## src/rtl/adler32_pkg.sv

```systemverilog
// Shared definitions for the Adler-32 requester arbiter: FSM encoding,
// checksum constants and operand widths.
package adler32_pkg;

  localparam logic [2:0] S_IDLE   = 3'd0;
  localparam logic [2:0] S_CLR    = 3'd1;
  localparam logic [2:0] S_SIZE   = 3'd2;
  localparam logic [2:0] S_START  = 3'd3;
  localparam logic [2:0] S_STREAM = 3'd4;
  localparam logic [2:0] S_WAIT   = 3'd5;
  localparam logic [2:0] S_ABORT  = 3'd6;
  localparam logic [2:0] S_DONE   = 3'd7;

  typedef enum logic [2:0] {
    ST_IDLE   = S_IDLE,
    ST_CLR    = S_CLR,
    ST_SIZE   = S_SIZE,
    ST_START  = S_START,
    ST_STREAM = S_STREAM,
    ST_WAIT   = S_WAIT,
    ST_ABORT  = S_ABORT,
    ST_DONE   = S_DONE
  } state_e;

  localparam int unsigned ADLER_MOD  = 65521;
  localparam logic [31:0] ADLER_INIT = 32'h0000_0001;
  localparam int          SIZE_W     = 32;

endpackage

```

## src/rtl/adler32_arbiter_rr.sv

```systemverilog
// Combinational round-robin pick: first asserted request at or after ptr,
// wrapping modulo N.
module rr_arbiter #(
  parameter int N     = 4,
  parameter int PTR_W = 2
) (
  input  logic [N-1:0]     req,
  input  logic [PTR_W-1:0] ptr,
  output logic             any,
  output logic [PTR_W-1:0] idx
);

  logic [PTR_W-1:0] cand;

  // Walk offsets from farthest to nearest so the nearest hit wins.
  always_comb begin
    any  = 1'b0;
    idx  = '0;
    cand = '0;
    for (int k = N - 1; k >= 0; k--) begin
      cand = PTR_W'((int'(ptr) + k) % N);
      if (req[cand]) begin
        any = 1'b1;
        idx = cand;
      end
    end
  end

endmodule

```

## src/rtl/adler32_arbiter.sv

```systemverilog
// Round-robin scheduler sharing one Adler-32 engine among NUM_REQ requesters;
// sequences clear/size/start/stream/capture and aborts a job on byte underrun.
module adler32_arbiter
  import adler32_pkg::*;
#(
  parameter int NUM_REQ = 4
) (
  input  logic                      clock,
  input  logic                      rst,
  input  logic [NUM_REQ-1:0]        req,
  input  logic [SIZE_W*NUM_REQ-1:0] req_size,
  input  logic [8*NUM_REQ-1:0]      req_data,
  input  logic [NUM_REQ-1:0]        req_dvalid,
  output logic [NUM_REQ-1:0]        grant,
  output logic [NUM_REQ-1:0]        req_ready,
  output logic [NUM_REQ-1:0]        req_done,
  output logic                      req_err,
  output logic [31:0]               checksum,
  output logic                      eng_rst_n,
  output logic                      eng_size_valid,
  output logic                      eng_data_start,
  output logic [SIZE_W-1:0]         eng_size,
  output logic [7:0]                eng_data,
  input  logic                      eng_checksum_valid,
  input  logic [31:0]               eng_checksum
);

  localparam int PTR_W = (NUM_REQ > 1) ? $clog2(NUM_REQ) : 1;

  state_e              state_q;
  logic [PTR_W-1:0]    g_q, ptr_q, ptr_d;
  logic [SIZE_W-1:0]   rem_q, rem_d;
  logic [31:0]         checksum_q;
  logic                err_q;

  logic                pickAny;
  logic [PTR_W-1:0]    pickIdx;
  logic [SIZE_W-1:0]   pickSize;
  logic [7:0]          laneData;
  logic                laneValid;
  logic [NUM_REQ-1:0]  grantVec;

  rr_arbiter #(.N(NUM_REQ), .PTR_W(PTR_W)) u_rr (
    .req (req),
    .ptr (ptr_q),
    .any (pickAny),
    .idx (pickIdx)
  );

  // Lane muxing: the owner's byte stream and the candidate's job size.
  always_comb begin
    laneData  = '0;
    laneValid = 1'b0;
    pickSize  = '0;
    grantVec  = '0;
    for (int i = 0; i < NUM_REQ; i++) begin
      if (g_q == PTR_W'(i)) begin
        laneData    = req_data[i*8 +: 8];
        laneValid   = req_dvalid[i];
        grantVec[i] = 1'b1;
      end
      if (pickIdx == PTR_W'(i)) begin
        pickSize = req_size[i*SIZE_W +: SIZE_W];
      end
    end
  end

  assign rem_d = rem_q - SIZE_W'(1);
  assign ptr_d = (g_q == PTR_W'(NUM_REQ - 1)) ? '0 : g_q + PTR_W'(1);

  always_ff @(posedge clock or posedge rst) begin
    if (rst) begin
      state_q    <= ST_IDLE;
      g_q        <= '0;
      ptr_q      <= '0;
      rem_q      <= '0;
      checksum_q <= '0;
      err_q      <= 1'b0;
    end else begin
      case (state_q)
        ST_IDLE: begin
          if (pickAny) begin
            g_q        <= pickIdx;
            rem_q      <= pickSize;
            err_q      <= 1'b0;
            checksum_q <= '0;
            state_q    <= ST_CLR;
          end
        end
        ST_CLR:   state_q <= ST_SIZE;
        ST_SIZE:  state_q <= ST_START;
        ST_START: state_q <= (rem_q == '0) ? ST_WAIT : ST_STREAM;
        // The engine cannot stall, so a missing byte kills the job outright.
        ST_STREAM: begin
          if (laneValid) begin
            rem_q <= rem_d;
            if (rem_q == SIZE_W'(1)) state_q <= ST_WAIT;
          end else begin
            state_q <= ST_ABORT;
          end
        end
        ST_WAIT: begin
          if (eng_checksum_valid) begin
            checksum_q <= eng_checksum;
            state_q    <= ST_DONE;
          end
        end
        ST_ABORT: begin
          err_q      <= 1'b1;
          checksum_q <= '0;
          state_q    <= ST_DONE;
        end
        ST_DONE: begin
          ptr_q   <= ptr_d;
          state_q <= ST_IDLE;
        end
        default: state_q <= ST_IDLE;
      endcase
    end
  end

  assign grant          = (state_q != ST_IDLE) ? grantVec : '0;
  assign req_ready      = (state_q == ST_STREAM && laneValid) ? grantVec : '0;
  assign req_done       = (state_q == ST_DONE) ? grantVec : '0;
  assign req_err        = (state_q == ST_DONE) && err_q;
  assign checksum       = (state_q == ST_DONE) ? checksum_q : '0;
  assign eng_rst_n      = !(rst || state_q == ST_CLR || state_q == ST_ABORT);
  assign eng_size_valid = (state_q == ST_SIZE);
  assign eng_size       = (state_q == ST_SIZE) ? rem_q : '0;
  assign eng_data_start = (state_q == ST_START);
  assign eng_data       = (state_q == ST_STREAM) ? laneData : '0;

endmodule

```

## config.mk

```make
export PLATFORM = asap7
export DESIGN_NAME = adler32_arbiter
export DESIGN_NICKNAME = d
export VERILOG_FILES = /design/src/rtl/adler32_pkg.sv /design/src/rtl/adler32_arbiter_rr.sv /design/src/rtl/adler32_arbiter.sv
export SDC_FILE = /design/constraint.sdc
export NUM_CORES = 1
export LEC_CHECK = 0
export BUFFER_PORTS_ARGS = -buffer_cell BUFx4_ASAP7_75t_R
export CAP_MARGIN = 5
export CORE_MARGIN = 0.5
export CORE_UTILIZATION = 40
export CORNER = WC
export DETAILED_ROUTE_END_ITERATION = 8
export PLACE_DENSITY_LB_ADDON = 0.15
export SLEW_MARGIN = 20
export SYNTH_ARGS = -nofsm -noshare
export SYNTH_HDL_FRONTEND = slang
export SYNTH_SLANG_ARGS = --single-unit
export TNS_END_PERCENT = 30
```

## constraint.sdc

```tcl
# times in ps, capacitances in fF
create_clock -name clock -period 1070 [get_ports clock]
set_input_delay 53.5 -clock clock [delete_from_list [all_inputs] [get_ports clock]]
set_output_delay 53.5 -clock clock [all_outputs]
set_load 3 [all_outputs]
```

==> out/qor.yml, run 1 <==
clocking:
  h-tree-depth: 3
  insertion_delay_ps: 94
  cts_buffer_depth: 2
  cts_buffers: 9
  cts_setup_buffers: 0
  clkSinkCount: 72
  cts_tree: "built"
  cts_resized: 0
  ctsRootBufferMaster: "BUFx4"
  clk_pin_slew_ps: 39
  cts_hold_buf: 33
critical_path:
  timing_worst_setup_path_type: "reg2out"
  worst-path-buf-inv: 4
  cp-start-kind: "register"
  critPathMaxStageDelay_ps: 155
  path_delay_family: "buffers and inverters"
  cpMaxStageDelayCell: "DFFASRHQNx1"
  worst_ep_arrival_time_ps: 727
  critPathMaxFanout: 35
  ff2ff_setup_slack_ps: 309
  cp_common_cell: "BUFx2"
  reg2reg_depth: 8
  cp_num_cells: 7
  required_ps: 1017
  r2r-end: "rem_q[7]"
  crit_chain: "INVx1 > BUFx2 > OR3x1 > BUFx2 > NOR2x1 > AND3x1 > BUFx4"
  cp-end-kind: "output port"
  timing.rr.start: "g_q[0]"
power:
  p_leak_nw: 1560
  power.density_nw_per_um2: 3960
  p_total_mw: 0.494
  ir_worst_vdd_v: 0.00155
floorplanning:
  rows: 55
  ioPinCount: 291
  die_w_um: 16.0
  die_y_um: 16.0
  initial_utilization_pct: 40.4
  coreArea_um2: 221
  die_area_um2: 254
finish:
  final_nets: 1296
  n_fill_cell: 1262
  multiInputGateArea_um2: 53.1
  syn2layout_area_growth_pct: 39.6
  antenna_cells: 0
  drive_gt1_share_pct: 48.1
  seq_area_um2: 27.3
timing:
  fin_skew_ps: 6.20
  slew_violations: 0
  max_freq_mhz: 1280
  slew_headroom_pct: 24.7
  worst_slew_pin_slew_ps: 241
  fin_crit_sh_pct: 72.9
  rsz0062_at_grt: "no"
  finalSetupTns_ps: 0
  finalSetupViolCount: 0
  fin_crit_ps: 780
  hold_viol: 0
yosys:
  synth_common_cells: "88 x AO21x1, 81 x AND2x2, 72 x DFFASRHQNx1"
  ys_seq_elements: 72
  synth_area_um2: 89.4
  postSynth.asyncResetShare_pct: 100
  syn_avg_cell_area_um2: 0.120
  ys_seq_area_share_pct: 30.5
  yosysWarningCount: 1
  netlist.area_leader.share_pct: 30.5
  yosysMostFrequentCell: "AO21x1"
  ys_types: 36
  synth_ff_type: "DFFASRHQNx1"
  synth_area_leaders: "DFFASRHQNx1 31%, AO21x1 8.6%, AND2x2 7.9%, NOR2x1 6.6%, AND3x1 5.7%"
  syn_inst: 746
  yosysTopAreaCell: "DFFASRHQNx1"
job:
  cap_viol_max_count: 0
global_route:
  grt.total_usage_pct: 12.1
  grt_max_degree: 43
  grt_pass1_vias: 7859
  grt-ovfl-total: 0
  grt_pass1_wl_mm: 3.88
routing:
  ant_nets: 0
  wl_per_cell_um: 2.13
  detail_route.first_pass.iterations: 4
  drc: 0
  drt_iter0_markers: 188
  viasPerCell: 7.08
  vias: 8551
  drt-total-wl_mm: 2.57
placement:
  routabilityCongestion: 0.569
  place_hpwl_mm: 2.00
  port_buffers: 290
status:
  status: "complete, no violations"
min_path:
  hp-class: "in2async"
## flip-flops by register name, indices dropped and copies added, names as in the netlist
signal,cells
err_q,1
rem_q,32
g_q,2
state_q,3
ptr_q,2
checksum_q,32
## cell type report
class	count	share of cell area [%]
multi-input cells	531	42.6
clock buffers	10	0.794
tie cells	72	2.52
clock inverters	6	0.432
well taps	110	2.57
flip-flops and latches	72	21.9
repair buffers	338	26.7
inverters	69	2.49
## metrics by stage
step / setup slack (ps) / std cells / instance area (um2) / hold WS, ps / utilization (%)
2_1_floorplan: 481 / 817 / 92.5 / 62.9 / -
3_5_place_dp: 317 / 1159 / 121 / 101 / 54.6
4_1_cts: 288 / 1208 / 125 / 17.8 / 56.4
6_report: 290 / 1208 / 125 / 20.5 / 56.4
3_3_place_gp: 326 / 1155 / 120 / 101 / 54.4
5_1_grt: 264 / 1208 / 125 / 14.2 / 56.4
## layout by cell type (no fill, tap or decap), types with 3 or more instances in the layout
cell type	count
OR4x1	8
OR3x1	21
AO21x1	88
DFFASRHQNx1	72
INVx3	3
AOI21x1	8
INVx1	66
AND4x1	16
OR2x2	20
BUFx4	299
AND2x2	81
OR5x1	3
INVx5	3
BUFx2	43
AO222x2	3
TIEHIx1	72
OAI21x1	14
NOR2x1	67
OA21x2	20
AND5x1	3
AO22x1	35
AND3x1	58
AO221x1	13
OA211x2	31
BUFx6f	3
OA33x2	6
NAND2x1	20
## worst max-delay path by stage
| stage | to | startpoint |
|---|---|---|
| after floorplan | eng_rst_n | rst |
| after global placement | rem_q[7] | g_q[0] |
| after detailed placement | rem_q[7] | g_q[0] |
| after CTS | req_ready[0] | state_q[1] |
| after global routing | req_ready[0] | state_q[1] |
| final | req_ready[0] | state_q[1] |
## where the power goes
group | total, mW | internal (mW) | switching, mW | leakage [nW]
Combinational | 0.315 | 0.159 | 0.154 | 1380
Sequential | 0.140 | 0.102 | 0.0375 | 162
Clock | 0.0393 | 0.0150 | 0.0242 | 24.6
Total | 0.494 | 0.276 | 0.216 | 1560
## metal layers
layer	vias up	routed length [um]	global-route usage, %
M3	672	1160	22.8
M1	3232	-	-
M4	163	336	4.49
M5	0	117	3.55
M2	4484	959	28.6
M6	0	0	0
M7	-	0	0
## cell families after synthesis
family | after synthesis | share of synthesized area, %
AOI/OAI and AO/OA | 229 | 28.6
xor gates and xnor gates | 2 | 0.359
buffers and inverters | 142 | 10.0
DFF | 72 | 30.5
other | 1 | 0.0489
and+or+nand+nor | 300 | 30.5
## tightest hold or removal path, delay by kind of cell
family / cells / cell delay [ps]
buffers and inverters: 3 / 115
Note: power is estimated with default switching activity, not from simulation.
==> inputs of run 2 (changes only) <==
==> constraint.sdc (replaced) <==
# times in ps, capacitances in fF
create_clock -name clock -period 710 [get_ports clock]
set_input_delay 35.5 -clock clock [delete_from_list [all_inputs] [get_ports clock]]
set_output_delay 35.5 -clock clock [all_outputs]
set_load 3 [all_outputs]
==> out/qor.yml, run 2 (synthesis gave the netlist of run 1 again) <==
status:
  status: "complete, no violations"
critical_path:
  timing_worst_setup_path_type: "reg2out"
  cpMaxStageDelayCell: "DFFASRHQNx1"
  worst-path-buf-inv: 3  # -1
  required_ps: 675  # -342 ps
  crit_chain: "INVx4 > OR3x1 > BUFx2 > NOR2x1 > AND3x1 > BUFx4"
  cp-start-kind: "register"
  worst_ep_arrival_time_ps: 637  # -90 ps
  critPathMaxFanout: 35  # unchanged
  path_delay_family: "simple AND/OR/NAND/NOR gates"
  cp-end-kind: "output port"
  critPathMaxStageDelay_ps: 150  # -6 ps
placement:
  port_buffers: 290  # unchanged
  place_hpwl_mm: 2.02  # +0.93%
  dpl-instance-area_um2: 121  # +0.14%
  routabilityCongestion: 0.570  # +0.21%
  pre_cts_slack_ps: 114  # -203 ps
power:
  p_leak_nw: 1580  # +0.97%
  ir_worst_vdd_v: 0.00219  # +42%
  p_total_mw: 0.752  # +52%
  power.density_nw_per_um2: 5960  # +51%
timing:
  finalSetupTns_ps: 0  # unchanged
  max_freq_mhz: 1490
  fin_crit_ps: 672
  hold_viol: 0  # unchanged
  fin_crit_sh_pct: 94.7
  slew_violations: 0  # unchanged
  rsz0062_at_grt: "no"
  finalSetupViolCount: 0  # unchanged
  fin_ws_ps: 37.7  # -252 ps
  worst_slew_pin_slew_ps: 221  # -20.2 ps
  fin_skew_ps: 6.55  # +0.347 ps
  slew_headroom_pct: 31.0  # +6.3 points
finish:
  multiInputGateArea_um2: 53.1  # about the same
  syn2layout_area_growth_pct: 41.0
  top_regs: "checksum_q: 32 flops, rem_q: 32 flops, state_q: 3 flops"
  finish.utilization_pct: 57.0  # +0.59 points
  antenna_cells: 0  # unchanged
  mostFrequentLayoutCell: "BUFx4"
  final_nets: 1313  # +1.3%
  layout_common_cells: "299 x BUFx4, 88 x AO21x1, 81 x AND2x2, 72 x DFFASRHQNx1, 72 x TIEHIx1"
  n_fill_cell: 1201  # -4.8%
  seq_area_um2: 27.3  # unchanged
  drive_gt1_share_pct: 48.8  # +0.70 points
  finalInstanceArea_um2: 126  # +1.0%
clocking:
  cts_tree: "built"
  cts_buffers: 9  # unchanged
  clkSinkCount: 72  # unchanged
  insertion_delay_ps: 94  # about the same
  cts_buffer_depth: 2  # unchanged
  h-tree-depth: 3  # unchanged
  clk_pin_slew_ps: 38  # about the same
  ctsRootBufferMaster: "BUFx4"
  cts_setup_buffers: 0  # unchanged
routing:
  m3_length_mm: 1.15  # -0.35%
  drt-total-wl_mm: 2.59  # +0.66%
  wl_per_cell_um: 2.11  # -0.74%
  route.m4.wl_um: 365  # +8.6%
  drc: 0  # unchanged
  detail_route.first_pass.iterations: 4  # unchanged
  drt_iter0_markers: 143  # -24%
  ant_nets: 0  # unchanged
  vias: 8580  # +0.34%
  m2Wirelength_um: 968  # +0.94%
  viasPerCell: 7.00  # -1.1%
job:
  cap_viol_max_count: 0  # unchanged
floorplanning:
  ioPinCount: 291  # unchanged
  die_y_um: 16.0  # unchanged
  die_area_um2: 254  # unchanged
  coreArea_um2: 221  # unchanged
  rows: 55  # unchanged
  die_w_um: 16.0  # unchanged
  initial_utilization_pct: 40.4  # unchanged
global_route:
  grt.total_usage_pct: 12.1  # +0.056 points
  grt-ovfl-total: 0  # unchanged
  grt_pass1_wl_mm: 3.90  # +0.41%
  grt_pass1_vias: 7687  # -2.2%
  grt_max_degree: 48  # +12%
min_path:
  hp-class: "in2reg"
## run 2: changes by cell type in the layout (fill, tap and decap cells not counted), sizes merged
cell / previous run / this run
BUF: 348 / 366
INV: 75 / 74
## run 2: tightest hold or removal path, delay by kind of cell
family / cells / cell delay, ps
AOI/OAI and AO/OA: 1 / 31
buffers and inverters: 2 / 59
## run 2: routing by layer
layer | vias up | part of all wire, % | GRT usage, %
M7 | - | 0 | 0
M6 | 0 | 0 | 0
M5 | 0 | 3.9 | 3.09
M4 | 153 | 14 | 5.28
M3 | 705 | 45 | 22.1
M2 | 4456 | 37 | 29.5
M1 | 3266 | - | -
## run 2: what timing repair did
item | CTS | global route
setup endpoints to repair | 0 | 0
endpoints found under the hold margin | 64 | 12
hold buffers | 33 | 12
resized for setup | 0 | 0
## run 2: worst paths after layout
| check | startpoint | endpoint | slack, ps | depth (start not counted) |
|---|---|---|---|---|
| max | state_q[0] | req_ready[0] | 38 | 6 |
| min | eng_checksum[17] | checksum_q[17] | 5 | 3 |
| max reg2reg | state_q[0] | rem_q[12] | 95 | 8 |
| min reg2reg | checksum_q[19] | checksum_q[19] | 111 | 2 |
| max in group asynchronous | rst | rem_q[24] | 519 | 4 |
| min in group asynchronous | rst | checksum_q[2] | 5 | 3 |
## run 2: power by group
| group | total, mW | internal [mW] | leakage [nW] | switching (mW) |
|---|---|---|---|---|
| clock | 0.0661 | 0.0302 | 30.8 | 0.0359 |
| sequential | 0.208 | 0.154 | 162 | 0.0540 |
| combinational | 0.477 | 0.240 | 1380 | 0.236 |
| total | 0.752 | 0.424 | 1580 | 0.326 |
## run 2: area by class of cell
cell class                 instances  area share, %
multi-input combinational        531           42.1
timing repair buffer             355           27.3
sequential                        72           21.6
tap                              110           2.54
tie                               72           2.50
inverter                          69           2.46
clock buffer                      11           1.05
clock inverter                     5          0.358
## run 2: through the flow
step                      cells  hold WS [ps]
after detailed placement   1164          82.7
after floorplan             817          44.9
after CTS                  1213         0.319
final                      1225          5.08
after global placement     1164          82.5
after global routing       1225         0.146
==> inputs of run 3 (changes only) <==
==> constraint.sdc (replaced) <==
# times in ps, capacitances in fF
create_clock -name clock -period 749 [get_ports clock]
set_input_delay 37.45 -clock clock [delete_from_list [all_inputs] [get_ports clock]]
set_output_delay 37.45 -clock clock [all_outputs]
set_load 3 [all_outputs]
==> out/qor.yml, run 3 (synthesis gave the netlist of run 1 again) <==
placement:
  routabilityCongestion: 0.568  # -0.37%
  placed_cells: 1165  # +0.086%
  port_buffers: 290  # unchanged
  place_hpwl_mm: 2.02  # +0.12%
clocking:
  clk_pin_slew_ps: 36  # -2 ps
  h-tree-depth: 3  # unchanged
  clkSinkCount: 72  # unchanged
  cts_resized: 0  # unchanged
  insertion_delay_ps: 94  # about the same
  ctsRootBufferMaster: "BUFx4"
  cts_setup_buffers: 0  # unchanged
  cts_hold_buf: 33  # unchanged
  cts_tree: "built"
  cts_buffer_depth: 2  # unchanged
  cts_buffers: 9  # unchanged
timing:
  slew_headroom_pct: 32.8  # +1.8 points
  max_freq_mhz: 1490
  fin_skew_ps: 7.10  # +0.557 ps
  hold_viol: 0  # unchanged
  fin_crit_ps: 673
  finalSetupTns_ps: 0  # unchanged
  rsz0062_at_grt: "no"
  slew_violations: 0  # unchanged
  fin_crit_sh_pct: 89.8
  worst_slew_pin_slew_ps: 215  # -5.85 ps
  finalSetupViolCount: 0  # unchanged
routing:
  viasPerCell: 6.92  # -1.2%
  drt-total-wl_mm: 2.57  # -0.89%
  ant_nets: 0  # unchanged
  vias: 8432  # -1.7%
  drc: 0  # unchanged
  drt_iter0_markers: 223  # +56%
  wl_per_cell_um: 2.11  # -0.32%
  detail_route.first_pass.iterations: 4  # unchanged
finish:
  n_fill_cell: 1237  # +3.0%
  top_regs: "checksum_q: 32 flops, rem_q: 32 flops, state_q: 3 flops"
  layout_common_cells: "299 x BUFx4, 88 x AO21x1, 81 x AND2x2, 72 x DFFASRHQNx1, 72 x TIEHIx1"
  antenna_cells: 0  # unchanged
  mostFrequentLayoutCell: "BUFx4"
  seq_area_um2: 27.3  # unchanged
  final_nets: 1306  # -0.53%
  syn2layout_area_growth_pct: 40.9  # about the same
  multiInputGateArea_um2: 53.1  # unchanged
  finalNonFillerCells: 1218  # -0.57%
  drive_gt1_share_pct: 48.5  # -0.32 points
critical_path:
  crit_chain: "INVx1 > OR3x1 > BUFx2 > NOR2x1 > AND3x1 > BUFx4"
  critPathMaxFanout: 35  # unchanged
  critPathMaxStageDelay_ps: 153  # +4 ps
  r2r-end: "rem_q[28]"
  worst_ep_arrival_time_ps: 635  # -2 ps
  cp-start-kind: "register"
  cp-startpoint: "state_q[1]"
  timing_worst_setup_path_type: "reg2out"
  required_ps: 712  # +37 ps
  cpMaxStageDelayCell: "DFFASRHQNx1"
  reg2reg_depth: 8  # unchanged
  ff2ff_setup_slack_ps: 126  # +31 ps
  crit_end: "req_ready[0]"
  cp-end-kind: "output port"
  timing.rr.start: "state_q[1]"
job:
  cap_viol_max_count: 0  # unchanged
floorplanning:
  die_w_um: 16.0  # unchanged
  ioPinCount: 291  # unchanged
  die_y_um: 16.0  # unchanged
  coreArea_um2: 221  # unchanged
  initial_utilization_pct: 40.4  # unchanged
  rows: 55  # unchanged
  die_area_um2: 254  # unchanged
power:
  power.density_nw_per_um2: 5710  # -4.2%
  p_leak_nw: 1590  # +0.47%
  p_total_mw: 0.719  # -4.3%
  ir_worst_vdd_v: 0.00202  # -8.1%
global_route:
  grt.total_usage_pct: 12.1  # -0.014 points
  grt_pass1_vias: 7625  # -0.81%
  grt-ovfl-total: 0  # unchanged
  grt_pass1_wl_mm: 3.89  # -0.13%
  grt_max_degree: 48  # unchanged
min_path:
  hold_start: "eng_checksum[27]"
  hp-class: "in2reg"
status:
  status: "complete, no violations"
-- run 3: cell count changes in the layout (fill, tap and decap cells not counted), sizes merged --
cell / before / now
INV: 74 / 72
BUF: 366 / 361
-- run 3: worst min path at each step --
stage | to | slack, ps | cells after the start
after floorplan | checksum_q[0] | 47 | 1
after global placement | checksum_q[23] | 84 | 2
after detailed placement | checksum_q[29] | 85 | 2
after CTS | checksum_q[22] | 4 | 3
after global routing | checksum_q[28] | 0.3 | 3
final | checksum_q[27] | 6 | 3
-- run 3: final cells by class --
class                   count  area share [%]
clock buffers              13            1.33
tie cells                  72            2.50
inverters                  69            2.46
clock inverters             3           0.197
repair buffers            348            27.2
flip-flops and latches     72            21.7
well taps                 110            2.55
multi-input cells         531            42.2
-- run 3: through the flow --
stage	instance area (um2)	worst slack, ps	util [%]	hold WS, ps
detailed placement	121	141	54.9	84.8
global route	126	46.5	56.9	0.283
CTS	126	72.7	56.8	3.56
floorplan	92.5	192	-	46.8
finish	126	76.4	56.9	5.89
global placement	121	153	54.6	84.3
-- run 3: where the power goes --
group | internal, mW | switching, mW | total [mW] | leakage (nW)
Combinational | 0.229 | 0.223 | 0.454 | 1390
Clock | 0.0341 | 0.0321 | 0.0663 | 33.8
Sequential | 0.146 | 0.0526 | 0.199 | 162
Total | 0.410 | 0.308 | 0.719 | 1590
-- run 3: critical path, delay by kind of cell, from the launching register on --
| family | cells | cell delay [ps] |
|---|---|---|
| DFF | 1 | 153 |
| buffers and inverters | 3 | 195 |
| and+or+nand+nor | 3 | 191 |
-- run 3: routing by layer --
metal  wire [um]  part of all wire (%)  vias up  GRT usage [%]
M7             0                     0        -              0
M6             0                     0        0              0
M5           118                   4.6        0           3.17
M4           368                    14      169           5.42
M3          1130                    44      627           21.9
M2           952                    37     4384           29.4
M1             -                     -     3252              -
